This design was run with a modified .lib file in place of the original IHP SG13G2 PDK's. Gate delays, capacitances and power were changed (see the excerpt below), so these are not the results of the original IHP SG13G2. The PDK's .lef, .gds and wire RC files are unchanged.

**config.mk**
```make
export PLATFORM = ihp-sg13g2
export DESIGN_NAME = uart_rx_ctrl_flat
export DESIGN_NICKNAME = d
export VERILOG_FILES = /design/src/rtl/uart_pkg.sv /design/src/rtl/uart_rx_ctrl_if.sv /design/src/rtl/uart_rx_fifo.sv /design/src/rtl/uart_rx_ctrl.sv /design/src/flat_wrapper.sv
export SDC_FILE = /design/constraint.sdc
export NUM_CORES = 1
export LEC_CHECK = 0
export BUFFER_PORTS_ARGS = -buffer_cell sg13g2_buf_2
export CORE_MARGIN = 25
export CORE_UTILIZATION = 50
export CTS_CLUSTER_DIAMETER = 60
export DETAILED_ROUTE_END_ITERATION = 10
export GPL_TIMING_DRIVEN = 0
export LIB_FILES = /design/modified/sg13g2_stdcell_typ_1p20V_25C.lib
export PLACE_DENSITY = 0.69
export SLEW_MARGIN = 20
export SYNTH_ARGS = -nofsm -noshare
export SYNTH_HDL_FRONTEND = slang
export SYNTH_HIERARCHICAL = 1
export SYNTH_SLANG_ARGS = --single-unit
```
**constraint.sdc**
```tcl
create_clock -name clk -period 1.9 [get_ports clk]
set_input_delay 0.095 -clock clk [delete_from_list [all_inputs] [get_ports clk]]
set_output_delay 0.095 -clock clk [all_outputs]
set_load 0.05 [all_outputs]
```
**src/rtl/uart_pkg.sv**
```systemverilog
// Shared types and helpers for the UART receive controller.
//   cfg_t        : frame configuration {data_bit_num, stop_bit_num, parity_en, parity_type}
//   ctrl_state_t : controller FSM states
//   CFG_8N1      : configuration applied at reset
//   width_mask() : data-width code -> mask of the valid character bits
package uart_pkg;

    localparam logic [1:0] DBITS_5 = 2'b00;
    localparam logic [1:0] DBITS_6 = 2'b01;
    localparam logic [1:0] DBITS_7 = 2'b10;
    localparam logic [1:0] DBITS_8 = 2'b11;

    typedef struct packed {
        logic [1:0] data_bit_num;
        logic       stop_bit_num;
        logic       parity_en;
        logic       parity_type;
    } cfg_t;

    typedef enum logic [0:0] {
        IDLE  = 1'b0,
        FRAME = 1'b1
    } ctrl_state_t;

    localparam cfg_t CFG_8N1 = '{
        data_bit_num: DBITS_8,
        stop_bit_num: 1'b0,
        parity_en:    1'b0,
        parity_type:  1'b0
    };

    function automatic logic [7:0] width_mask(input logic [1:0] code);
        logic [7:0] mask;
        mask = 8'hFF;
        unique case (code)
            DBITS_5: mask = 8'h1F;
            DBITS_6: mask = 8'h3F;
            DBITS_7: mask = 8'h7F;
            DBITS_8: mask = 8'hFF;
            default: mask = 8'hFF;
        endcase
        return mask;
    endfunction

endpackage

```
**src/rtl/uart_rx_ctrl_if.sv**
```systemverilog
// Host-side interface of the UART receive controller.
//   Config write : cfg_wr strobe with cfg_data_bit_num/cfg_stop_bit_num/cfg_parity_en/cfg_parity_type
//   Read port    : rd_valid/rd_ready handshake, rd_data/rd_perr head entry, level occupancy
//   Status       : overrun, timeout_irq, cleared by clr_err
// master = host side, slave = controller side.
interface uart_rx_ctrl_if #(
    parameter int unsigned FIFO_DEPTH = 16
);
    localparam int unsigned LW = $clog2(FIFO_DEPTH) + 1;

    logic          cfg_wr;
    logic [1:0]    cfg_data_bit_num;
    logic          cfg_stop_bit_num;
    logic          cfg_parity_en;
    logic          cfg_parity_type;
    logic          rd_valid;
    logic          rd_ready;
    logic [7:0]    rd_data;
    logic          rd_perr;
    logic [LW-1:0] level;
    logic          overrun;
    logic          timeout_irq;
    logic          clr_err;

    modport master (
        output cfg_wr, cfg_data_bit_num, cfg_stop_bit_num, cfg_parity_en, cfg_parity_type,
        output rd_ready, clr_err,
        input  rd_valid, rd_data, rd_perr, level, overrun, timeout_irq
    );

    modport slave (
        input  cfg_wr, cfg_data_bit_num, cfg_stop_bit_num, cfg_parity_en, cfg_parity_type,
        input  rd_ready, clr_err,
        output rd_valid, rd_data, rd_perr, level, overrun, timeout_irq
    );

endinterface

```
**src/rtl/uart_rx_fifo.sv**
```systemverilog
// Synchronous first-word-fall-through FIFO for received characters.
//   push/wdata  : write request (accepted when not full, or full with a pop in the same cycle)
//   pop         : read request (ignored when empty)
//   rdata       : head entry; holds the last popped entry while empty
//   full/empty  : flags from pointers carrying one extra wrap bit
//   level       : current occupancy; level_next: occupancy after this clock edge
//   pop_ok      : a pop is actually taken this cycle
module uart_rx_fifo #(
    parameter int unsigned DEPTH = 16,
    parameter int unsigned WIDTH = 9,
    localparam int unsigned AW = $clog2(DEPTH),
    localparam int unsigned PW = AW + 1
) (
    input  logic             clk,
    input  logic             rst,
    input  logic             push,
    input  logic [WIDTH-1:0] wdata,
    input  logic             pop,
    output logic [WIDTH-1:0] rdata,
    output logic             full,
    output logic             empty,
    output logic [PW-1:0]    level,
    output logic [PW-1:0]    level_next,
    output logic             pop_ok
);

    logic [WIDTH-1:0] mem [DEPTH];
    logic [PW-1:0]    wr_ptr_q, rd_ptr_q;
    logic [WIDTH-1:0] last_q;
    logic             push_ok;

    assign empty      = (wr_ptr_q == rd_ptr_q);
    assign full       = (wr_ptr_q[AW] != rd_ptr_q[AW]) &&
                        (wr_ptr_q[AW-1:0] == rd_ptr_q[AW-1:0]);
    assign pop_ok     = pop && !empty;
    // A full FIFO still accepts a write when the head is leaving in the same cycle.
    assign push_ok    = push && (!full || pop_ok);
    assign level      = wr_ptr_q - rd_ptr_q;
    assign level_next = level + PW'(push_ok) - PW'(pop_ok);
    assign rdata      = empty ? last_q : mem[rd_ptr_q[AW-1:0]];

    always_ff @(posedge clk or posedge rst) begin
        if (rst) begin
            wr_ptr_q <= '0;
            rd_ptr_q <= '0;
            last_q   <= '0;
        end else begin
            if (push_ok) wr_ptr_q <= wr_ptr_q + PW'(1);
            if (pop_ok) begin
                rd_ptr_q <= rd_ptr_q + PW'(1);
                last_q   <= mem[rd_ptr_q[AW-1:0]];
            end
        end
    end

    always_ff @(posedge clk) begin
        if (push_ok) mem[wr_ptr_q[AW-1:0]] <= wdata;
    end

endmodule

```
**src/rtl/uart_rx_ctrl.sv**
```systemverilog
// Receive-side controller between the uart_rx datapath and the host.
//   clk, rst       : clock, asynchronous active-high reset
//   tick, rx_line  : 16x oversample strobe and synchronized rx pin (shared with uart_rx)
//   rx_done/rx_data/parity_error : character-complete pulse and its payload from uart_rx
//   data_bit_num/stop_bit_num/parity_en/parity_type : active frame config driven to uart_rx
//   rts_n          : flow control with hysteresis (0 = remote may send)
//   host           : config writes, FIFO read port, overrun/timeout status
// Config writes are staged and only applied while idle between frames.
module uart_rx_ctrl
    import uart_pkg::*;
#(
    parameter int unsigned FIFO_DEPTH    = 16,
    parameter int unsigned AF_THRESH     = 12,
    parameter int unsigned AE_THRESH     = 4,
    parameter int unsigned TIMEOUT_TICKS = 640
) (
    input  logic       clk,
    input  logic       rst,
    input  logic       tick,
    input  logic       rx_line,
    input  logic       rx_done,
    input  logic [7:0] rx_data,
    input  logic       parity_error,
    output logic [1:0] data_bit_num,
    output logic       stop_bit_num,
    output logic       parity_en,
    output logic       parity_type,
    output logic       rts_n,
    uart_rx_ctrl_if.slave host
);

    localparam int unsigned LW = $clog2(FIFO_DEPTH) + 1;
    localparam int unsigned CW = $clog2(TIMEOUT_TICKS + 1);
    localparam logic [CW-1:0] TO_MAX = CW'(TIMEOUT_TICKS);

    ctrl_state_t   state_q, state_d;
    cfg_t          cfg_q, cfg_d;
    cfg_t          pend_cfg_q, pend_cfg_d;
    logic          pend_q, pend_d;
    logic          prev_rx_q;
    logic          fall;
    logic          rts_n_q, rts_n_d;
    logic          overrun_q, overrun_d;
    logic          timeout_q, timeout_d;
    logic [CW-1:0] cnt_q, cnt_d;

    logic [8:0]    fifo_wdata, fifo_rdata;
    logic          fifo_full, fifo_empty, fifo_pop_ok;
    logic [LW-1:0] fifo_level, fifo_level_next;

    assign fall = prev_rx_q && !rx_line;

    // Characters are captured at the active width; parity errors only count when parity is on.
    assign fifo_wdata = {parity_error & cfg_q.parity_en, rx_data & width_mask(cfg_q.data_bit_num)};

    uart_rx_fifo #(
        .DEPTH (FIFO_DEPTH),
        .WIDTH (9)
    ) u_fifo (
        .clk        (clk),
        .rst        (rst),
        .push       (rx_done),
        .wdata      (fifo_wdata),
        .pop        (host.rd_ready),
        .rdata      (fifo_rdata),
        .full       (fifo_full),
        .empty      (fifo_empty),
        .level      (fifo_level),
        .level_next (fifo_level_next),
        .pop_ok     (fifo_pop_ok)
    );

    // FSM and configuration staging.
    always_comb begin
        logic apply;
        state_d    = state_q;
        cfg_d      = cfg_q;
        pend_d     = pend_q;
        pend_cfg_d = pend_cfg_q;
        apply      = 1'b0;

        unique case (state_q)
            IDLE: begin
                // A starting frame wins; the staged config waits for the next idle gap.
                if (fall) begin
                    state_d = FRAME;
                end else if (pend_q) begin
                    cfg_d = pend_cfg_q;
                    apply = 1'b1;
                end
            end
            FRAME: begin
                if (rx_done) state_d = IDLE;
            end
            default: state_d = IDLE;
        endcase

        if (apply) pend_d = 1'b0;
        if (host.cfg_wr) begin
            pend_d     = 1'b1;
            pend_cfg_d = '{
                data_bit_num: host.cfg_data_bit_num,
                stop_bit_num: host.cfg_stop_bit_num,
                parity_en:    host.cfg_parity_en,
                parity_type:  host.cfg_parity_type
            };
        end
    end

    // Flow control, error status and idle timeout.
    always_comb begin
        logic to_set;
        rts_n_d = rts_n_q;
        if (fifo_level_next >= LW'(AF_THRESH)) begin
            rts_n_d = 1'b1;
        end else if (fifo_level_next <= LW'(AE_THRESH)) begin
            rts_n_d = 1'b0;
        end

        overrun_d = overrun_q;
        if (rx_done && fifo_full && !fifo_pop_ok) begin
            overrun_d = 1'b1;
        end else if (host.clr_err) begin
            overrun_d = 1'b0;
        end

        cnt_d = cnt_q;
        if (rx_done || fifo_pop_ok || fifo_empty) begin
            cnt_d = '0;
        end else if (tick && (state_q == IDLE) && (cnt_q != TO_MAX)) begin
            cnt_d = cnt_q + CW'(1);
        end

        to_set    = (cnt_d == TO_MAX) && (cnt_q != TO_MAX);
        timeout_d = timeout_q;
        if (to_set) begin
            timeout_d = 1'b1;
        end else if (fifo_pop_ok || (fifo_level_next == '0) || host.clr_err) begin
            timeout_d = 1'b0;
        end
    end

    always_ff @(posedge clk or posedge rst) begin
        if (rst) begin
            state_q    <= IDLE;
            cfg_q      <= CFG_8N1;
            pend_cfg_q <= CFG_8N1;
            pend_q     <= 1'b0;
            prev_rx_q  <= 1'b1;
            rts_n_q    <= 1'b0;
            overrun_q  <= 1'b0;
            timeout_q  <= 1'b0;
            cnt_q      <= '0;
        end else begin
            state_q    <= state_d;
            cfg_q      <= cfg_d;
            pend_cfg_q <= pend_cfg_d;
            pend_q     <= pend_d;
            prev_rx_q  <= rx_line;
            rts_n_q    <= rts_n_d;
            overrun_q  <= overrun_d;
            timeout_q  <= timeout_d;
            cnt_q      <= cnt_d;
        end
    end

    assign data_bit_num = cfg_q.data_bit_num;
    assign stop_bit_num = cfg_q.stop_bit_num;
    assign parity_en    = cfg_q.parity_en;
    assign parity_type  = cfg_q.parity_type;
    assign rts_n        = rts_n_q;

    assign host.rd_valid    = !fifo_empty;
    assign host.rd_data     = fifo_rdata[7:0];
    assign host.rd_perr     = fifo_rdata[8];
    assign host.level       = fifo_level;
    assign host.overrun     = overrun_q;
    assign host.timeout_irq = timeout_q;

endmodule

```
**src/flat_wrapper.sv**
```systemverilog
// flat-port wrapper written by rule: the top's interface ports become plain ports
module uart_rx_ctrl_flat import uart_pkg::*;
#(
    parameter int unsigned FIFO_DEPTH    = 16,
    parameter int unsigned AF_THRESH     = 12,
    parameter int unsigned AE_THRESH     = 4,
    parameter int unsigned TIMEOUT_TICKS = 640
)
  (clk, rst, tick, rx_line, rx_done, rx_data, parity_error, data_bit_num, stop_bit_num, parity_en, parity_type, rts_n, host_cfg_wr, host_cfg_data_bit_num, host_cfg_stop_bit_num, host_cfg_parity_en, host_cfg_parity_type, host_rd_ready, host_clr_err, host_rd_valid, host_rd_data, host_rd_perr, host_level, host_overrun, host_timeout_irq);
  uart_rx_ctrl_if #(.FIFO_DEPTH(FIFO_DEPTH)) host_i ();
  input  logic clk;
  input  logic rst;
  input  logic tick;
  input  logic rx_line;
  input  logic rx_done;
  input  logic [7:0] rx_data;
  input  logic parity_error;
  output logic [1:0] data_bit_num;
  output logic stop_bit_num;
  output logic parity_en;
  output logic parity_type;
  output logic rts_n;
  input wire logic [$bits(host_i.cfg_wr)-1:0] host_cfg_wr;
  input wire logic [$bits(host_i.cfg_data_bit_num)-1:0] host_cfg_data_bit_num;
  input wire logic [$bits(host_i.cfg_stop_bit_num)-1:0] host_cfg_stop_bit_num;
  input wire logic [$bits(host_i.cfg_parity_en)-1:0] host_cfg_parity_en;
  input wire logic [$bits(host_i.cfg_parity_type)-1:0] host_cfg_parity_type;
  input wire logic [$bits(host_i.rd_ready)-1:0] host_rd_ready;
  input wire logic [$bits(host_i.clr_err)-1:0] host_clr_err;
  output wire logic [$bits(host_i.rd_valid)-1:0] host_rd_valid;
  output wire logic [$bits(host_i.rd_data)-1:0] host_rd_data;
  output wire logic [$bits(host_i.rd_perr)-1:0] host_rd_perr;
  output wire logic [$bits(host_i.level)-1:0] host_level;
  output wire logic [$bits(host_i.overrun)-1:0] host_overrun;
  output wire logic [$bits(host_i.timeout_irq)-1:0] host_timeout_irq;
  assign host_i.cfg_wr = host_cfg_wr;
  assign host_i.cfg_data_bit_num = host_cfg_data_bit_num;
  assign host_i.cfg_stop_bit_num = host_cfg_stop_bit_num;
  assign host_i.cfg_parity_en = host_cfg_parity_en;
  assign host_i.cfg_parity_type = host_cfg_parity_type;
  assign host_i.rd_ready = host_rd_ready;
  assign host_i.clr_err = host_clr_err;
  assign host_rd_valid = host_i.rd_valid;
  assign host_rd_data = host_i.rd_data;
  assign host_rd_perr = host_i.rd_perr;
  assign host_level = host_i.level;
  assign host_overrun = host_i.overrun;
  assign host_timeout_irq = host_i.timeout_irq;
  uart_rx_ctrl #(.FIFO_DEPTH(FIFO_DEPTH), .AF_THRESH(AF_THRESH), .AE_THRESH(AE_THRESH), .TIMEOUT_TICKS(TIMEOUT_TICKS)) u_core (.clk(clk), .rst(rst), .tick(tick), .rx_line(rx_line), .rx_done(rx_done), .rx_data(rx_data), .parity_error(parity_error), .data_bit_num(data_bit_num), .stop_bit_num(stop_bit_num), .parity_en(parity_en), .parity_type(parity_type), .rts_n(rts_n), .host(host_i));
endmodule
```
**ihp-sg13g2_excerpts/config.mk**
```make
# From ihp-sg13g2/config.mk (excerpt)
# A value set with ?= is a default, which the design's own settings replace.
export DONT_USE_CELLS += \
sg13g2_lgcp_1 \
sg13g2_sighold \
sg13g2_slgcp_1 \
sg13g2_dfrbp_2
export CORE_MARGIN ?= 17.5
export PLACE_DENSITY ?= 0.65
export MIN_ROUTING_LAYER    ?= Metal2
export MAX_ROUTING_LAYER    ?= Metal5
```
**ihp-sg13g2_excerpts/tech.lef**
```lef
# From ihp-sg13g2/lef/sg13g2_tech.lef (excerpt)
LAYER Metal2
  TYPE ROUTING ;
  DIRECTION VERTICAL ;
  PITCH 0.48 ;
  WIDTH 0.20 ;
END Metal2
LAYER Metal3
  TYPE ROUTING ;
  DIRECTION HORIZONTAL ;
  PITCH 0.42 ;
  WIDTH 0.20 ;
END Metal3
LAYER Metal4
  TYPE ROUTING ;
  DIRECTION VERTICAL ;
  PITCH 0.48 ;
  WIDTH 0.20 ;
END Metal4
LAYER Metal5
  TYPE ROUTING ;
  DIRECTION HORIZONTAL ;
  PITCH 0.42 ;
  WIDTH 0.20 ;
END Metal5
# From ihp-sg13g2/lef/sg13g2_stdcell.lef (excerpt)
SITE CoreSite
  CLASS CORE ;
  SIZE 0.48 BY 3.78 ;
END CoreSite
```
**ihp-sg13g2_excerpts/setRC.tcl**
```tcl
# From ihp-sg13g2/setRC.tcl (excerpt)
# Resistance in kohm and capacitance in pF, per um of wire. Final timing uses extracted values instead.
set_layer_rc -layer Metal2 -resistance 2.53519E-03 -capacitance 1.69121E-04
set_layer_rc -layer Metal3 -resistance 1.54329E-03 -capacitance 1.82832E-04
set_layer_rc -layer Metal4 -resistance 6.31424E-04 -capacitance 1.66454E-04
set_layer_rc -layer Metal5 -resistance 6.84051E-04 -capacitance 8.57431E-05
set_wire_rc -signal -resistance 2.07259E-03 -capacitance 1.73072E-04
set_wire_rc -clock -resistance 2.48603E-03 -capacitance 1.44812E-04
```
**ihp-sg13g2_excerpts/modified/cells.lib**
```liberty
/* Modified .lib (not the original IHP SG13G2 values) */
/* Excerpt of the modified library that the flow read. It holds, for a selection of cell families,
   the type with the most total area after synthesis of run 1. Some cells of the worst setup path
   after layout of run 1 are included. Some of that path's arcs have their delay table, with only
   the index points near the path's slews and loads. Where several tables fit an arc's edges, the
   slowest sets its delay; tables that set no delay on this path are left out. The other tables are
   samples, cut to their first index points. Other cells, attributes and tables are omitted. */
/* /design/modified/sg13g2_stdcell_typ_1p20V_25C.lib (modified) */
library (sg13g2_stdcell_typ_1p20V_25C) {
  delay_model : table_lookup;
  capacitive_load_unit (1,pf);
  leakage_power_unit : "1pW";
  time_unit : "1ns";
  voltage_unit : "1V";
  nom_voltage : 1.2;
  power_lut_template (POWER_7x7ds1) {
    variable_1 : input_transition_time;
    variable_2 : total_output_net_capacitance;
  }
  lu_table_template (TIMING_DELAY_7x7ds1) {
    variable_1 : input_net_transition;
    variable_2 : total_output_net_capacitance;
  }
  power_lut_template (passive_POWER_7x1ds1) {
    variable_1 : input_transition_time;
  }
  cell (sg13g2_a22oi_1) {
    area : 10.8486;
    cell_leakage_power : 84.7077;
    pin (Y) {
      direction : "output";
      function : "!((A1*A2)+(B1*B2))";
      timing () {
        related_pin : "B1";
        timing_sense : negative_unate;
        timing_type : combinational;
        when : "(A1 * !A2)";
        cell_rise (TIMING_DELAY_7x7ds1) {
          index_1 ("0.0186, 0.0966");
          index_2 ("0.001, 0.0234, 0.039");
          values ( \
            "0.0541616, 0.179821, 0.265512", \
            "0.0832139, 0.213966, 0.299922" \
          );
        }
      }
    }
    pin (A1) {
      direction : "input";
      capacitance : 0.00350708;
    }
    pin (A2) {
      direction : "input";
      capacitance : 0.00349813;
    }
    pin (B1) {
      direction : "input";
      capacitance : 0.00343279;
    }
    pin (B2) {
      direction : "input";
      capacitance : 0.00340739;
    }
  }
  cell (sg13g2_and3_2) {
    area : 12.7008;
    cell_leakage_power : 197.318;
    pin (X) {
      direction : "output";
      function : "(A*B*C)";
      timing () {
        related_pin : "A";
        timing_sense : positive_unate;
        timing_type : combinational;
        cell_rise (TIMING_DELAY_7x7ds1) {
          index_1 ("0.0186, 0.0966");
          index_2 ("0.001, 0.0468, 0.078");
          values ( \
            "0.109818, 0.196626, 0.241484", \
            "0.143752, 0.231214, 0.275747" \
          );
        }
      }
    }
    pin (A) {
      direction : "input";
      capacitance : 0.00321862;
    }
    pin (B) {
      direction : "input";
      capacitance : 0.00318019;
    }
    pin (C) {
      direction : "input";
      capacitance : 0.00318508;
    }
  }
  cell (sg13g2_buf_1) {
    area : 7.2576;
    cell_leakage_power : 46.3331;
    pin (X) {
      direction : "output";
      function : "A";
    }
    pin (A) {
      direction : "input";
      capacitance : 0.00323665;
    }
  }
  cell (sg13g2_buf_2) {
    area : 9.072;
    pin (X) {
      direction : "output";
      function : "A";
      timing () {
        related_pin : "A";
        timing_sense : positive_unate;
        timing_type : combinational;
        cell_fall (TIMING_DELAY_7x7ds1) {
          index_1 ("0.0186, 0.0966, 0.174");
          index_2 ("0.001, 0.0468, 0.078");
          values ( \
            "0.0500591, 0.100506, 0.129319", \
            "0.0798095, 0.131322, 0.160205", \
            "0.0993692, 0.152444, 0.181452" \
          );
        }
      }
    }
    pin (A) {
      direction : "input";
      capacitance : 0.00374554;
    }
  }
  cell (sg13g2_dfrbpq_1) {
    area : 48.9888;
    cell_leakage_power : 265.468;
    pin (Q) {
      direction : "output";
      function : "IQ";
      timing () {
        related_pin : "CLK";
        timing_sense : non_unate;
        timing_type : rising_edge;
        cell_rise (TIMING_DELAY_7x7ds1) {
          index_1 ("0.0186, 0.0966");
          index_2 ("0.001, 0.0234");
          values ( \
            "0.171943, 0.243712", \
            "0.213271, 0.285672" \
          );
        }
      }
    }
    pin (CLK) {
      direction : "input";
      capacitance : 0.00354519;
      internal_power () {
        rise_power (passive_POWER_7x1ds1) {
          index_1 ("0.0186, 0.0966, 0.174");
          values ( \
            "0.0107154, 0.0103407, 0.0103663" \
          );
        }
      }
    }
    pin (D) {
      direction : "input";
      capacitance : 0.00181711;
    }
    pin (RESET_B) {
      direction : "input";
      capacitance : 0.00651092;
    }
    ff (IQ,IQN) {
      clear : "RESET_B'";
      clocked_on : "CLK";
      next_state : "D";
    }
  }
  cell (sg13g2_inv_1) {
    area : 5.4432;
    cell_leakage_power : 26.4613;
    pin (Y) {
      direction : "output";
      function : "!(A)";
      timing () {
        related_pin : "A";
        timing_sense : negative_unate;
        timing_type : combinational;
        cell_rise (TIMING_DELAY_7x7ds1) {
          index_1 ("0.0186, 0.0966");
          index_2 ("0.001, 0.0234");
          values ( \
            "0.0127501, 0.0526361", \
            "0.0246967, 0.078975" \
          );
        }
      }
    }
    pin (A) {
      direction : "input";
      capacitance : 0.00295347;
    }
  }
  cell (sg13g2_mux2_1) {
    area : 18.144;
    cell_leakage_power : 137.95;
    pin (X) {
      direction : "output";
      function : "(!S*A0)+(S*A1)";
      timing () {
        related_pin : "A1";
        timing_sense : positive_unate;
        timing_type : combinational;
        cell_fall (TIMING_DELAY_7x7ds1) {
          index_1 ("0.0186, 0.0966");
          index_2 ("0.001, 0.0234");
          values ( \
            "0.0766249, 0.135697", \
            "0.101653, 0.161505" \
          );
        }
      }
      internal_power () {
        related_pin : "S";
        rise_power (POWER_7x7ds1) {
          index_1 ("0.0186, 0.0966");
          index_2 ("0.001, 0.0234, 0.039");
          values ( \
            "0.00599067, 0.00624186, 0.00626001", \
            "0.00593038, 0.00616884, 0.00620739" \
          );
        }
      }
    }
    pin (A0) {
      direction : "input";
      capacitance : 0.00319763;
    }
    pin (A1) {
      direction : "input";
      capacitance : 0.0033173;
    }
    pin (S) {
      direction : "input";
      capacitance : 0.00580786;
    }
  }
  cell (sg13g2_mux4_1) {
    area : 38.1024;
    pin (X) {
      direction : "output";
      function : "(A0*(!S0*!S1))+(A1*(S0*!S1))+(A2*(!S0*S1))+(A3*(S0*S1))";
      timing () {
        related_pin : "S0";
        timing_sense : negative_unate;
        timing_type : combinational;
        when : "(A2 * !A3 * S1)";
        cell_fall (TIMING_DELAY_7x7ds1) {
          index_1 ("0.0186, 0.0966, 0.174");
          index_2 ("0.001, 0.0234, 0.039");
          values ( \
            "0.15392, 0.217865, 0.249644", \
            "0.185198, 0.249032, 0.280896", \
            "0.205151, 0.268916, 0.300434" \
          );
        }
      }
    }
    pin (A0) {
      direction : "input";
      capacitance : 0.00319976;
    }
    pin (A1) {
      direction : "input";
      capacitance : 0.0031737;
    }
    pin (A2) {
      direction : "input";
      capacitance : 0.00319821;
    }
    pin (A3) {
      direction : "input";
      capacitance : 0.00326923;
    }
    pin (S0) {
      direction : "input";
      capacitance : 0.0094861;
    }
    pin (S1) {
      direction : "input";
      capacitance : 0.00577076;
    }
  }
  cell (sg13g2_nand2_1) {
    area : 7.2576;
    cell_leakage_power : 70.6837;
    pin (Y) {
      direction : "output";
      function : "!(A*B)";
      timing () {
        related_pin : "B";
        timing_sense : negative_unate;
        timing_type : combinational;
        cell_fall (TIMING_DELAY_7x7ds1) {
          index_1 ("0.0966, 0.174, 0.3294");
          index_2 ("0.001, 0.0234");
          values ( \
            "0.0561127, 0.155156", \
            "0.0695329, 0.184577", \
            "0.0867931, 0.232731" \
          );
        }
      }
    }
    pin (A) {
      direction : "input";
      capacitance : 0.0031168;
    }
    pin (B) {
      direction : "input";
      capacitance : 0.00321637;
    }
  }
  cell (sg13g2_nor2_1) {
    area : 7.2576;
    cell_leakage_power : 60.5342;
    pin (Y) {
      direction : "output";
      function : "!(A+B)";
      timing () {
        related_pin : "A";
        timing_sense : negative_unate;
        timing_type : combinational;
        cell_rise (TIMING_DELAY_7x7ds1) {
          index_1 ("0.0186, 0.0966, 0.174");
          index_2 ("0.001, 0.0234");
          values ( \
            "0.0457232, 0.18848", \
            "0.0715156, 0.222404", \
            "0.0855301, 0.252004" \
          );
        }
      }
    }
    pin (A) {
      direction : "input";
      capacitance : 0.00389207;
    }
    pin (B) {
      direction : "input";
      capacitance : 0.0037364;
    }
  }
  cell (sg13g2_o21ai_1) {
    area : 9.072;
    cell_leakage_power : 56.988;
    pin (Y) {
      direction : "output";
      function : "!((A1+A2)*B1)";
      timing () {
        related_pin : "A1";
        timing_sense : negative_unate;
        timing_type : combinational;
        cell_rise (TIMING_DELAY_7x7ds1) {
          index_1 ("0.0186, 0.0966");
          index_2 ("0.001, 0.0234, 0.039");
          values ( \
            "0.046789, 0.156539, 0.231689", \
            "0.0667438, 0.179222, 0.25457" \
          );
        }
      }
    }
    pin (A1) {
      direction : "input";
      capacitance : 0.00448416;
    }
    pin (A2) {
      direction : "input";
      capacitance : 0.004443;
    }
    pin (B1) {
      direction : "input";
      capacitance : 0.00426881;
    }
  }
  cell (sg13g2_or2_1) {
    area : 9.072;
    cell_leakage_power : 96.5118;
    pin (X) {
      direction : "output";
      function : "(A+B)";
      timing () {
        related_pin : "A";
        timing_sense : positive_unate;
        timing_type : combinational;
        cell_rise (TIMING_DELAY_7x7ds1) {
          index_1 ("0.0186, 0.0966");
          index_2 ("0.001, 0.0234, 0.039");
          values ( \
            "0.03382, 0.0734046, 0.0994644", \
            "0.0561182, 0.0960168, 0.122108" \
          );
        }
      }
    }
    pin (A) {
      direction : "input";
      capacitance : 0.00254281;
    }
    pin (B) {
      direction : "input";
      capacitance : 0.00236603;
    }
  }
  cell (sg13g2_tiehi) {
    area : 7.2576;
    cell_leakage_power : 36.001;
    pin (L_HI) {
      direction : "output";
      function : "1";
    }
  }
  cell (sg13g2_xnor2_1) {
    area : 14.5152;
    cell_leakage_power : 114.913;
    pin (Y) {
      direction : "output";
      function : "!(A^B)";
      timing () {
        related_pin : "A";
        timing_sense : non_unate;
        timing_type : combinational;
        cell_rise (TIMING_DELAY_7x7ds1) {
          index_1 ("0.0186, 0.0966, 0.174");
          index_2 ("0.001, 0.0234");
          values ( \
            "0.0538521, 0.184551", \
            "0.0811184, 0.216397", \
            "0.0980567, 0.243903" \
          );
        }
      }
      internal_power () {
        related_pin : "B";
        rise_power (POWER_7x7ds1) {
          index_1 ("0.0186, 0.0966");
          index_2 ("0.001, 0.0234, 0.039");
          values ( \
            "0.00453416, 0.00451531, 0.00441244", \
            "0.00434196, 0.00443182, 0.00440998" \
          );
        }
      }
    }
    pin (A) {
      direction : "input";
      capacitance : 0.00736454;
    }
    pin (B) {
      direction : "input";
      capacitance : 0.00666569;
    }
  }
}
```
The following results are with the modified .lib, not the original.
Cells and area after synthesis of run 1, for the excerpt's cell types
{"lib_cell": "dfrbpq_1", "count": 189, "total_area_um2": 9258.9}
{"lib_cell": "mux2_1", "count": 173, "total_area_um2": 3138.9}
{"lib_cell": "mux4_1", "count": 39, "total_area_um2": 1486.0}
{"lib_cell": "xnor2_1", "count": 22, "total_area_um2": 319.3}
{"lib_cell": "nand2_1", "count": 32, "total_area_um2": 232.2}
{"lib_cell": "nor2_1", "count": 26, "total_area_um2": 188.7}
{"lib_cell": "buf_1", "count": 24, "total_area_um2": 174.2}
{"lib_cell": "a22oi_1", "count": 12, "total_area_um2": 130.2}
{"lib_cell": "buf_2", "count": 13, "total_area_um2": 117.9}
{"lib_cell": "o21ai_1", "count": 13, "total_area_um2": 117.9}
{"lib_cell": "inv_1", "count": 20, "total_area_um2": 108.9}
{"lib_cell": "and3_2", "count": 4, "total_area_um2": 50.8}
{"lib_cell": "or2_1", "count": 2, "total_area_um2": 18.1}
{"lib_cell": "tiehi", "count": 1, "total_area_um2": 7.3}
{"lib_cell": "other types (24)", "count": 93, "total_area_um2": 1181.2}
{"lib_cell": "total", "count": 663, "total_area_um2": 16530.5}

Slew, load and delay along the final worst setup path of run 1
Loads are pin plus wire capacitance. Wire resistance can move a delay away from a plain table lookup.
{"block": "layout_path_start", "kind": "flip-flop to output port", "launch_clock_arrival_ns": 0.3457}
{"lib_cell": "dfrbpq_1", "pins": "CLK -> Q", "edge_in_out": "rise -> rise", "wire_delay_in_ns": 0.0000, "input_slew_ns": 0.0258, "load_pF": 0.0071, "arc_delay_ns": 0.1952, "out_arrival_ns": 0.5409}
{"lib_cell": "buf_4", "pins": "A -> X", "edge_in_out": "rise -> rise", "wire_delay_in_ns": 0.0001, "input_slew_ns": 0.0429, "load_pF": 0.0147, "arc_delay_ns": 0.0779, "out_arrival_ns": 0.6189}
{"lib_cell": "buf_2", "pins": "A -> X", "edge_in_out": "rise -> rise", "wire_delay_in_ns": 0.0001, "input_slew_ns": 0.0265, "load_pF": 0.0590, "arc_delay_ns": 0.1201, "out_arrival_ns": 0.7391}
{"lib_cell": "buf_2", "pins": "A -> X", "edge_in_out": "rise -> rise", "wire_delay_in_ns": 0.0013, "input_slew_ns": 0.1038, "load_pF": 0.0502, "arc_delay_ns": 0.1405, "out_arrival_ns": 0.8809}
{"lib_cell": "buf_8", "pins": "A -> X", "edge_in_out": "rise -> rise", "wire_delay_in_ns": 0.0004, "input_slew_ns": 0.0895, "load_pF": 0.1231, "arc_delay_ns": 0.1117, "out_arrival_ns": 0.9930}
{"lib_cell": "mux4_1", "pins": "S0 -> X", "edge_in_out": "rise -> fall", "wire_delay_in_ns": 0.0044, "input_slew_ns": 0.0616, "load_pF": 0.0073, "arc_delay_ns": 0.1890, "out_arrival_ns": 1.1864}
{"lib_cell": "a22oi_1", "pins": "B1 -> Y", "edge_in_out": "fall -> rise", "wire_delay_in_ns": 0.0001, "input_slew_ns": 0.0412, "load_pF": 0.0200, "arc_delay_ns": 0.1701, "out_arrival_ns": 1.3566}
{"lib_cell": "nand2_1", "pins": "B -> Y", "edge_in_out": "rise -> fall", "wire_delay_in_ns": 0.0006, "input_slew_ns": 0.1885, "load_pF": 0.0115, "arc_delay_ns": 0.1262, "out_arrival_ns": 1.4835}
{"lib_cell": "mux2_1", "pins": "A1 -> X", "edge_in_out": "fall -> fall", "wire_delay_in_ns": 0.0001, "input_slew_ns": 0.0882, "load_pF": 0.0044, "arc_delay_ns": 0.1081, "out_arrival_ns": 1.5917}
{"lib_cell": "buf_2", "pins": "A -> X", "edge_in_out": "fall -> fall", "wire_delay_in_ns": 0.0000, "input_slew_ns": 0.0314, "load_pF": 0.0536, "arc_delay_ns": 0.1113, "out_arrival_ns": 1.7030}
{"block": "layout_capture", "arrival_time_ns": 1.7038, "t_required_ns": 1.8050, "slack_ns": 0.1012}

The following results are with the modified .lib, not the original.
==> impl_metrics.json, run 1 <==
{
  "clockBufferDepth": 3,
  "design_area_mm2": 0.02039,
  "end_kind": "primary output",
  "critPathMaxFanout": 8,
  "antenna_found_initial": 0,
  "finalCritPeriodShare_pct": 94.67,
  "dr.pass1.iters": 4,
  "routedWlPerCell_um": 31.37,
  "synth.avg_cell_area_um2": 24.93,
  "grt_pass1_wl_mm": 46.81,
  "slew_violations": 0,
  "grt_max_degree": 17,
  "gr-usage-all-layers_pct": 7.592,
  "ant_nets": 0,
  "critPathMaxStageDelay_ns": 0.20,
  "rsz0062_at_grt": "yes",
  "clock_latency_ns": 0.35,
  "fin_nets": 1001,
  "drive_gt1_share_pct": 17.86,
  "rows": 47,
  "timing.fmax_mhz": 555.9,
  "globalRouteOverflowTotal": 0,
  "hold_viol_final": 0,
  "violations": "max-fanout violations",
  "synth_comb_area_leader": "multiplexers",
  "layout.cells.non_filler": 980,
  "drc_errors": 0,
  "place_ws_ns": -0.2546,
  "portBuffers": 43,
  "drv_fanout": 1,
  "die-area_mm2": 0.05375,
  "vias": 5891,
  "gp_congestion": 0.4760,
  "die_w_um": 231.8,
  "syn_area_mm2": 0.01653,
  "synthMuxAreaShare_pct": 28.10,
  "placed_cell_area_mm2": 0.01832,
  "synth-xor-area-share_pct": 2.898,
  "synth_compound_area_share_pct": 2.247,
  "yosysSeqAreaShare_pct": 56.01,
  "setup_viol": 0,
  "synth-seq-cells": 189,
  "synth.distinct_cells": 38,
  "boundaryPins": 45,
  "skew_ns": 0.004639,
  "slew_headroom_pct": 86.81,
  "cts.sinks": 189,
  "syn_inst": 663,
  "critical_path.slowest_cell": "dfrbpq_1",
  "n_antenna_cell": 0,
  "postRouteWirelength_mm": 30.74,
  "clk_pin_slew_worst_paths_ns": 0.03,
  "numCtsBuffers": 49,
  "cp.required_ns": 1.80,
  "crit_chain": "buf_4, buf_2, buf_2, buf_8, mux4_1, a22oi_1, nand2_1, mux2_1, buf_2",
  "taps": 0,
  "synth-simple-area-share_pct": 6.838,
  "htree_levels": 5,
  "fp.dieH_um": 231.8,
  "min_period_ns": 1.799,
  "cp_common_cell": "buf_2",
  "max-cap-violations": 0,
  "area_growth_pct": 23.32,
  "dp_hpwl_mm": 22.85,
  "synth_flop_cell": "dfrbpq_1",
  "drt_iter0_markers": 282,
  "place_inst": 899,
  "setup_tns_ns": 0,
  "core_area_mm2": 0.03215,
  "yosysWarnings": 5,
  "crit_type": "register to primary output",
  "cp-start-kind": "register",
  "clock-root-buffer": "buf_8",
  "vias_per_cell": 6.011,
  "status": "finished with violations",
  "worst_pin_slew_ns": 0.3307,
  "fin_ws_ns": 0.1012,
  "arrival_ns": 1.70,
  "grt_pass1_vias": 6297,
  "ir_worst_vdd_mv": 14.34,
  "hp-class": "primary input to register",
  "powerDensity_mw_per_mm2": 797.3,
  "cts_tree": "done",
  "leakagePower_uw": 0.5275,
  "start_util_pct": 51.42
}
-- routing by layer --
layer | wire length, µm | vias up | GRT usage, %
Metal3 | 12840 | 106 | 11.61
Metal1 | - | 3064 | -
Metal4 | 894 | 0 | 0.2323
Metal2 | 17010 | 2721 | 19.37
Metal5 | 0 | - | 0
-- cells in the mapped netlist, types with 7 or more instances --
cell / number / area (µm²)
a22oi_1: 12 / 130.2
xor2_1: 11 / 159.7
inv_1: 20 / 108.9
xnor2_1: 22 / 319.3
nor2b_1: 9 / 81.65
o21ai_1: 13 / 117.9
nand2_1: 32 / 232.2
nand2b_1: 8 / 72.58
nor3_2: 7 / 114.3
buf_8: 7 / 165.1
mux4_1: 39 / 1486
nand4_1: 7 / 76.20
mux2_1: 173 / 3139
a21oi_1: 9 / 81.65
dfrbpq_1: 189 / 9259
buf_1: 24 / 174.2
nor2_1: 26 / 188.7
buf_2: 13 / 117.9
-- report_power, final --
part	total [µW]	switching [µW]	internal, µW
sequential	8010	600	7410
combinational	5090	3080	2000
clock	3160	1530	1620
-- flip-flops by register name, indices dropped and copies added, names as in the netlist --
name,flops
u_core/cnt_q,10
u_core/stop_bit_num,1
u_core/pend_cfg_q,5
u_core/host.timeout_irq,1
u_core/u_fifo/last_q,9
u_core/host.overrun,1
u_core/u_fifo/wr_ptr_q,5
u_core/u_fifo/rd_ptr_q,5
u_core/data_bit_num,2
u_core/pend_q,1
u_core/parity_en,1
u_core/rts_n,1
u_core/u_fifo/mem,144
u_core/prev_rx_q,1
u_core/parity_type,1
u_core/state_q,1
-- path summary, 6_finish.rpt --
path / start / end / slack, ns / cells past startpoint
hold reg to reg: u_core/pend_cfg_q[4] / u_core/data_bit_num[1] / 0.30 / 2
min in group asynchronous: rst / u_core/pend_cfg_q[3] / 0.10 / 3
setup / recovery: u_core/u_fifo/rd_ptr_q[0] / host_rd_data[3] / 0.10 / 9
max in group asynchronous: rst / u_core/cnt_q[8] / 1.42 / 4
setup reg to reg: u_core/u_fifo/rd_ptr_q[2] / u_core/u_fifo/mem[15][6] / 0.11 / 14
hold / removal: rx_data[5] / u_core/u_fifo/mem[1][5] / 0.05 / 4
-- metrics by stage --
| step | utilization (%) | hold slack (ns) | total power, µW |
|---|---|---|---|
| floorplan | - | 0.1429 | 11590 |
| global placement | 55.86 | 0.1969 | 12740 |
| detailed placement | 56.99 | 0.1980 | 13000 |
| CTS | 63.08 | 0.02126 | 16310 |
| global route | 63.41 | 0.02778 | 17000 |
| finish | 63.41 | 0.05143 | 16250 |
-- timing repair --
action / in CTS / in global routing
endpoints found under the hold margin: 40 / 0
pin swaps: 4 / 4
hold buffers: 20 / 0
gates resized for setup: 23 / 25
setup buffers: 4 / 6
endpoints found under the setup margin: 148 / 143
-- critical path: cells and delay by family (launching register included) --
| kind | cells | cell delay (ns) |
|---|---|---|
| multiplexers | 2 | 0.30 |
| AND/OR/NAND/NOR | 1 | 0.13 |
| buffers and inverters | 5 | 0.56 |
| AO/OA/AOI/OAI | 1 | 0.17 |
| flip-flops | 1 | 0.20 |
-- logic make-up (layout without fill, tap and decap cells) --
logic type                after synthesis  in the layout
buffers and inverters                  69            243
DFF                                   189            189
AOI/OAI and AO/OA                      37             37
xor gates and xnor gates               33             33
other                                   1            144
and+or+nand+nor                       121            121
muxes                                 213            213
-- cell usage in the layout (no fill, tap or decap), types with 2 or more instances in the layout --
| master | synthesis | final |
|---|---|---|
| dfrbpq_1 | 189 | 189 |
| mux2_1 | 173 | 173 |
| tiehi | 1 | 144 |
| buf_2 | 13 | 82 |
| buf_1 | 24 | 52 |
| buf_8 | 7 | 42 |
| mux4_1 | 39 | 39 |
| nand2_1 | 32 | 30 |
| nor2_1 | 26 | 25 |
| xnor2_1 | 22 | 22 |
| dlygate4sd3_1 | 0 | 20 |
| inv_1 | 20 | 20 |
| buf_16 | 0 | 16 |
| o21ai_1 | 13 | 13 |
| a22oi_1 | 12 | 12 |
| xor2_1 | 11 | 11 |
| buf_4 | 5 | 11 |
| a21oi_1 | 9 | 9 |
| nand2b_1 | 8 | 8 |
| nor3_2 | 7 | 7 |
| nand4_1 | 7 | 7 |
| nor2b_1 | 9 | 6 |
| nand3_1 | 5 | 5 |
| and2_1 | 5 | 5 |
| nor4_1 | 4 | 4 |
| and3_2 | 4 | 4 |
| nand2_2 | 1 | 3 |
| and3_1 | 3 | 3 |
| nor2b_2 | 0 | 3 |
| or2_1 | 2 | 2 |
| a221oi_1 | 2 | 2 |
| nor2_2 | 1 | 2 |
-- layout make-up --
| class | instances | area (µm²) |
|---|---|---|
| inverters | 20 | 108.9 |
| repair buffers | 122 | 1259 |
| tie cells | 144 | 1045 |
| fillers | 1475 | 11760 |
| plain buffers | 49 | 533.4 |
| clock buffers | 52 | 1531 |
| flip-flops and latches | 189 | 9259 |
| multi-input cells | 404 | 6650 |
Note: power is estimated with default switching activity, not from simulation.
==> run 2: changes to the inputs <==
--- a/config.mk
+++ b/config.mk
@@ -6,6 +6,8 @@
 export NUM_CORES = 1
 export LEC_CHECK = 0
 export BUFFER_PORTS_ARGS = -buffer_cell sg13g2_buf_2
+export CAP_MARGIN = 20
+export CORE_ASPECT_RATIO = 0.6
 export CORE_MARGIN = 25
 export CORE_UTILIZATION = 50
 export CTS_CLUSTER_DIAMETER = 60
@@ -16,5 +18,4 @@
 export SLEW_MARGIN = 20
 export SYNTH_ARGS = -nofsm -noshare
 export SYNTH_HDL_FRONTEND = slang
-export SYNTH_HIERARCHICAL = 1
 export SYNTH_SLANG_ARGS = --single-unit
The following results are with the modified .lib, not the original.
==> run 2 against run 1 <==
  * Non-clock buffer count down 6
  * Core utilization increased by 0.10 points
  * The run still ends with max-fanout violations unresolved
  * Clock power is essentially flat
  * Largest cell class unchanged
==> impl_metrics.json, run 2 <==
{
  "synth.distinct_cells": 32,
  "clockBufferDepth": 3,
  "boundaryPins": 45,
  "synth.avg_cell_area_um2": 25.08,
  "clock_latency_ns": 0.35,
  "die-area_mm2": 0.05400,
  "worst_pin_slew_ns": 0.6307,
  "drv_fanout": 1,
  "placed_cell_area_mm2": 0.01814,
  "skew_ns": 0.006340,
  "yosysSeqAreaShare_pct": 56.46,
  "cts_tree": "done",
  "gr-usage-all-layers_pct": 8.072,
  "end_kind": "primary output",
  "setup_tns_ns": 0,
  "leakagePower_uw": 0.5194,
  "final_util_pct": 63.51,
  "vias": 5762,
  "fp.dieH_um": 190.3,
  "htree_levels": 5,
  "drive_gt1_share_pct": 15.36,
  "design_area_mm2": 0.02016,
  "fin_nets": 978,
  "cp-start-kind": "register",
  "numCtsBuffers": 49,
  "status": "finished with violations",
  "yosysWarnings": 1,
  "core_area_mm2": 0.03174,
  "die_w_um": 283.8,
  "clock-root-buffer": "buf_8",
  "violations": "max-fanout violations",
  "yosys-top-cells-count": "189 x dfrbpq_1, 178 x mux2_1, 41 x mux4_1",
  "cts.sinks": 189,
  "postRouteWirelength_mm": 33.10,
  "place_inst": 884,
  "arrival_ns": 1.70,
  "synth_area_leaders": "dfrbpq_1 56%, mux2_1 20%, mux4_1 9.5%",
  "dr.pass1.iters": 4,
  "vias_per_cell": 6.021,
  "ant_nets": 0,
  "post-synth-top-count-cell": "dfrbpq_1",
  "ir_worst_vdd_mv": 12.89,
  "area_growth_pct": 22.93,
  "grt_pass1_vias": 6206,
  "layout.cells.non_filler": 957,
  "min_period_ns": 1.795,
  "max-cap-violations": 0,
  "portBuffers": 38,
  "critPathMaxFanout": 8,
  "drt_iter0_markers": 219,
  "crit_type": "register to primary output",
  "final_common_cell": "dfrbpq_1",
  "syn_inst": 654,
  "gp_congestion": 0.4854,
  "cp.required_ns": 1.80,
  "mostFrequentLayoutCells": "189 x dfrbpq_1, 178 x mux2_1, 144 x tiehi, 62 x buf_2, 57 x buf_1",
  "syn_area_mm2": 0.01640,
  "antenna_found_initial": 0,
  "grt_pass1_wl_mm": 48.72,
  "yosysTopAreaCell": "dfrbpq_1",
  "n_antenna_cell": 0,
  "taps": 0,
  "largest_reg_flops": 144,
  "powerDensity_mw_per_mm2": 815.0,
  "synth-seq-cells": 189,
  "globalRouteOverflowTotal": 0,
  "yosysTopAreaCellShare_pct": 56.46,
  "setup_viol": 0,
  "drc_errors": 0,
  "clk_pin_slew_worst_paths_ns": 0.02,
  "synth_flop_cell": "dfrbpq_1",
  "rows": 36,
  "routedWlPerCell_um": 34.58,
  "timing.fmax_mhz": 557.0,
  "hold_viol_final": 0,
  "grt_max_degree": 17,
  "dp_hpwl_mm": 24.63,
  "finalCritPeriodShare_pct": 94.50,
  "hp-class": "primary input to async pin",
  "slew_headroom_pct": 74.85,
  "start_util_pct": 51.66,
  "slew_violations": 0
}
## run 2: repair_timing
action,4_1_cts,5_1_grt
endpoints found under the setup margin,129,130
gates resized for setup,29,24
gates cloned,0,0
hold endpoints to repair,35,0
pin swaps,2,2
setup buffers,2,2
hold buffers,17,0
## run 2: cell type report
| cell class | instances | area [µm²] |
|---|---|---|
| plain buffers | 57 | 571.5 |
| flip-flops and latches | 189 | 9259 |
| inverters | 20 | 108.9 |
| clock buffers | 52 | 1531 |
| multi-input cells | 387 | 6481 |
| tie cells | 144 | 1045 |
| repair buffers | 108 | 1165 |
| fillers | 1443 | 11580 |
## run 2: per-layer routing
| layer | share of wire (%) | up-vias | wire length, µm | global-route usage [%] |
|---|---|---|---|---|
| Metal1 | - | 2987 | - | - |
| Metal2 | 52 | 2725 | 17150 | 18.55 |
| Metal3 | 47 | 50 | 15670 | 14.16 |
| Metal4 | 0.82 | 0 | 273 | 0 |
| Metal5 | 0 | - | 0 | 0 |
## run 2: path summary, 6_finish.rpt
path	slack (ns)	to	startpoint	depth (start not counted)
min in group clk	0.10	u_core.cnt_q[0]	tick	5
worst min register to register	0.31	u_core.data_bit_num[0]	u_core.pend_cfg_q[3]	2
worst max register to register	0.11	u_core.u_fifo.mem[9][2]	u_core.u_fifo.wr_ptr_q[3]	11
max in group asynchronous	1.05	u_core.parity_en	rst	6
worst max-delay path	0.10	host_rd_data[2]	u_core.u_fifo.wr_ptr_q[3]	9
worst min-delay path	0.08	u_core.host.overrun	rst	3
## run 2: logic make-up after synthesis
| family | share of synthesized area [%] |
|---|---|
| compound gates | 1.913 |
| xor+xnor | 2.567 |
| buf+inv | 4.005 |
| flops | 56.46 |
| mux | 29.22 |
| other cells | 0.04425 |
| simple gates | 5.797 |
## run 2: report_power, final
part / internal (µW) / switching (µW)
Sequential: 7380 / 623
Clock: 1620 / 1520
Combinational: 2100 / 3180
## run 2: per-stage QoR
stage                     hold slack [ns]  total power, µW  setup WS, ns
after global placement             0.1967            12880      -0.09957
after detailed placement           0.1997            13180       -0.2172
after global routing              0.05975            17150     -0.007908
final                             0.07830            16430        0.1045
after CTS                         0.05784            16420     0.0004114
after floorplan                    0.1429            11670        0.2280
## run 2: critical path, stage by stage (launching register included)
cell	delay [ns]
dfrbpq_1	0.18
buf_1	0.09
buf_2	0.12
xor2_1	0.12
nor4_2	0.26
nand2_2	0.11
buf_2	0.10
buf_4	0.12
mux2_1	0.13
buf_2	0.12
==> run 3: changes to the inputs <==
--- a/config.mk
+++ b/config.mk
@@ -12,9 +12,8 @@
 export CORE_UTILIZATION = 50
 export CTS_CLUSTER_DIAMETER = 60
 export DETAILED_ROUTE_END_ITERATION = 10
-export GPL_TIMING_DRIVEN = 0
 export LIB_FILES = /design/modified/sg13g2_stdcell_typ_1p20V_25C.lib
-export PLACE_DENSITY = 0.69
+export PLACE_DENSITY = 0.71
 export SLEW_MARGIN = 20
 export SYNTH_ARGS = -nofsm -noshare
 export SYNTH_HDL_FRONTEND = slang
==> constraint.sdc (replaced) <==
create_clock -name clk -period 1.6 [get_ports clk]
set_input_delay 0.08 -clock clk [delete_from_list [all_inputs] [get_ports clk]]
set_output_delay 0.08 -clock clk [all_outputs]
set_load 0.05 [all_outputs]
The following results are with the modified .lib, not the original.
==> run 3 against run 2 <==
  * The flow still finishes with violations (max-fanout violations)
  * First-iteration DRC count grew 41%
  * Critical path depth grew 2
  * Wire length shrank 3.1%
  * Critical endpoint is now u_core.u_fifo.mem[9][0]
==> impl_metrics.json, run 3 (same netlist as run 2, synthesis figures left out) <==
{
  "status": "finished with violations",
  "violations": "max-fanout violations",
  "area_growth_pct": 25.60,
  "crit_type": "register to register",
  "portBuffers": 44,
  "gr-usage-all-layers_pct": 7.832,
  "antenna_found_initial": 0,
  "cp_common_cell": "buf_2",
  "cp.required_ns": 1.81,
  "fin_nets": 993,
  "clock_latency_ns": 0.35,
  "ir_worst_vdd_mv": 20.48,
  "p_comb_share_pct": 33.4,
  "grt_pass1_vias": 6500,
  "placed_cell_area_mm2": 0.01806,
  "largest_reg_flops": 144,
  "final_common_cell": "dfrbpq_1",
  "n_antenna_cell": 0,
  "drive_gt1_share_pct": 18.52,
  "cts_tree": "done",
  "grt_max_degree": 17,
  "setup_viol": 0,
  "skew_ns": 0.009358,
  "end_kind": "register",
  "critical_path.slowest_cell": "dfrbpq_1",
  "dp_hpwl_mm": 23.42,
  "die_w_um": 283.8,
  "switching_share_pct": 32.70,
  "arrival_ns": 1.78,
  "die-area_mm2": 0.05400,
  "hp-class": "primary input to async pin",
  "gp_congestion": 0.4982,
  "drv_fanout": 1,
  "startpoint": "u_core.u_fifo.wr_ptr_q[0]",
  "dr.pass1.iters": 4,
  "slew_headroom_pct": 77.23,
  "clk_pin_slew_worst_paths_ns": 0.03,
  "drc_errors": 0,
  "grt_pass1_wl_mm": 48.71,
  "postRouteWirelength_mm": 32.07,
  "cts.sinks": 189,
  "clock-root-buffer": "buf_8",
  "start_util_pct": 51.66,
  "rows": 36,
  "finalCritPeriodShare_pct": 97.81,
  "clockBufferDepth": 3,
  "boundaryPins": 45,
  "r2r_end": "u_core.u_fifo.mem[9][0]",
  "setup_tns_ns": 0,
  "clkPwrFrac_pct": 18.9,
  "htree_levels": 5,
  "crit_chain": "xor2_1, nor4_2, buf_2, and2_1, nand3b_1, nand2b_2, buf_4, nor2_2, buf_2, buf_8, mux2_1",
  "routedWlPerCell_um": 33.00,
  "mostFrequentLayoutCells": "184 x dfrbpq_1, 178 x mux2_1, 144 x tiehi, 63 x buf_2, 61 x buf_1",
  "place_inst": 881,
  "leakagePower_uw": 0.5143,
  "layout.cells.non_filler": 972,
  "regToRegStartpoint": "u_core.u_fifo.wr_ptr_q[0]",
  "drt_iter0_markers": 309,
  "vias": 5886,
  "r2r.worst_path.cells": 11,
  "max-cap-violations": 0,
  "timing.fmax_mhz": 639.0,
  "critPathMaxFanout": 6,
  "fp.dieH_um": 190.3,
  "worst_pin_slew_ns": 0.5711,
  "numCtsBuffers": 49,
  "p_sw_uw": 6551,
  "crit_end": "u_core.u_fifo.mem[9][0]",
  "ant_nets": 0,
  "min_period_ns": 1.565,
  "internal_power_uw": 13480,
  "rrSetupSlack_ns": 0.04,
  "hold_viol_final": 0,
  "rsz0062_at_grt": "yes",
  "p_seq_share_pct": 47.7,
  "core_area_mm2": 0.03174,
  "vias_per_cell": 6.056,
  "slew_violations": 0,
  "taps": 0,
  "powerDensity_mw_per_mm2": 972.6,
  "critPathMaxStageDelay_ns": 0.22,
  "cp-start-kind": "register",
  "design_area_mm2": 0.02060,
  "globalRouteOverflowTotal": 0
}
-- run 3: cell count changes in the layout (fill, tap and decap cells not counted), sizes merged --
cell and change:
buf +12, dlygate4sd3 +3
-- run 3: worst min-delay path by stage --
stage / start / end / slack (ns) / depth (start not counted)
final: rst / u_core.pend_cfg_q[2] / 0.04 / 2
after global routing: rst / u_core.parity_type / 0.005 / 2
after CTS: rx_data[5] / u_core.u_fifo.mem[7][5] / 0.004 / 4
after detailed placement: rx_line / u_core.prev_rx_q / 0.19 / 2
after global placement: rx_line / u_core.prev_rx_q / 0.19 / 2
after floorplan: rx_line / u_core.prev_rx_q / 0.13 / 1
-- run 3: timing repair --
action	in CTS	in global routing
pin swaps	4	13
gates resized for setup	39	70
endpoints found under the hold margin	15	2
setup buffers	3	16
endpoints found under the setup margin	13	145
hold buffers	19	1
-- run 3: through the flow --
| step | util (%) | hold slack (ns) | worst slack, ns | total power [µW] |
|---|---|---|---|---|
| final | 64.89 | 0.03632 | 0.03510 | 20030 |
| after detailed placement | 56.90 | 0.1884 | 0.009787 | 15550 |
| after floorplan | - | 0.1279 | -0.06784 | 13870 |
| after global placement | 56.90 | 0.1858 | 0.05121 | 15330 |
| after CTS | 63.23 | 0.003764 | 0.003354 | 19530 |
| after global routing | 64.89 | 0.005358 | -0.05910 | 20900 |
-- run 3: worst max-delay path, delay by kind of cell, from the launching register on --
family        cells  cell delay, ns
xor+xnor          1            0.20
simple gates      5            0.56
mux               1            0.12
flops             1            0.22
buf+inv           4            0.33
-- run 3: area by class of cell --
cell class	count	area, µm²
fill	1358	11150
sequential	189	9268
multi-input combinational	387	6554
timing repair buffer	180	2092
clock buffer	52	1531
tie	144	1045
inverter	20	108.9
-- run 3: power groups by stage --
| stage | clock (µW) | sequential, µW | combinational (µW) |
|---|---|---|---|
| floorplan | 0 | 9320 | 4550 |
| global placement | 0 | 9530 | 5800 |
| detailed placement | 0 | 9590 | 5960 |
| CTS | 3780 | 9560 | 6190 |
| global route | 3990 | 9710 | 7190 |
| finish | 3780 | 9560 | 6700 |
-- run 3: per-layer routing --
metal | routed length (µm) | share of wire (%) | global-route usage [%] | up-vias
Metal5 | 0 | 0 | 0 | -
Metal4 | 544 | 1.7 | 0 | 0
Metal3 | 14990 | 47 | 13.40 | 114
Metal2 | 16540 | 52 | 18.43 | 2767
Metal1 | - | - | - | 3005
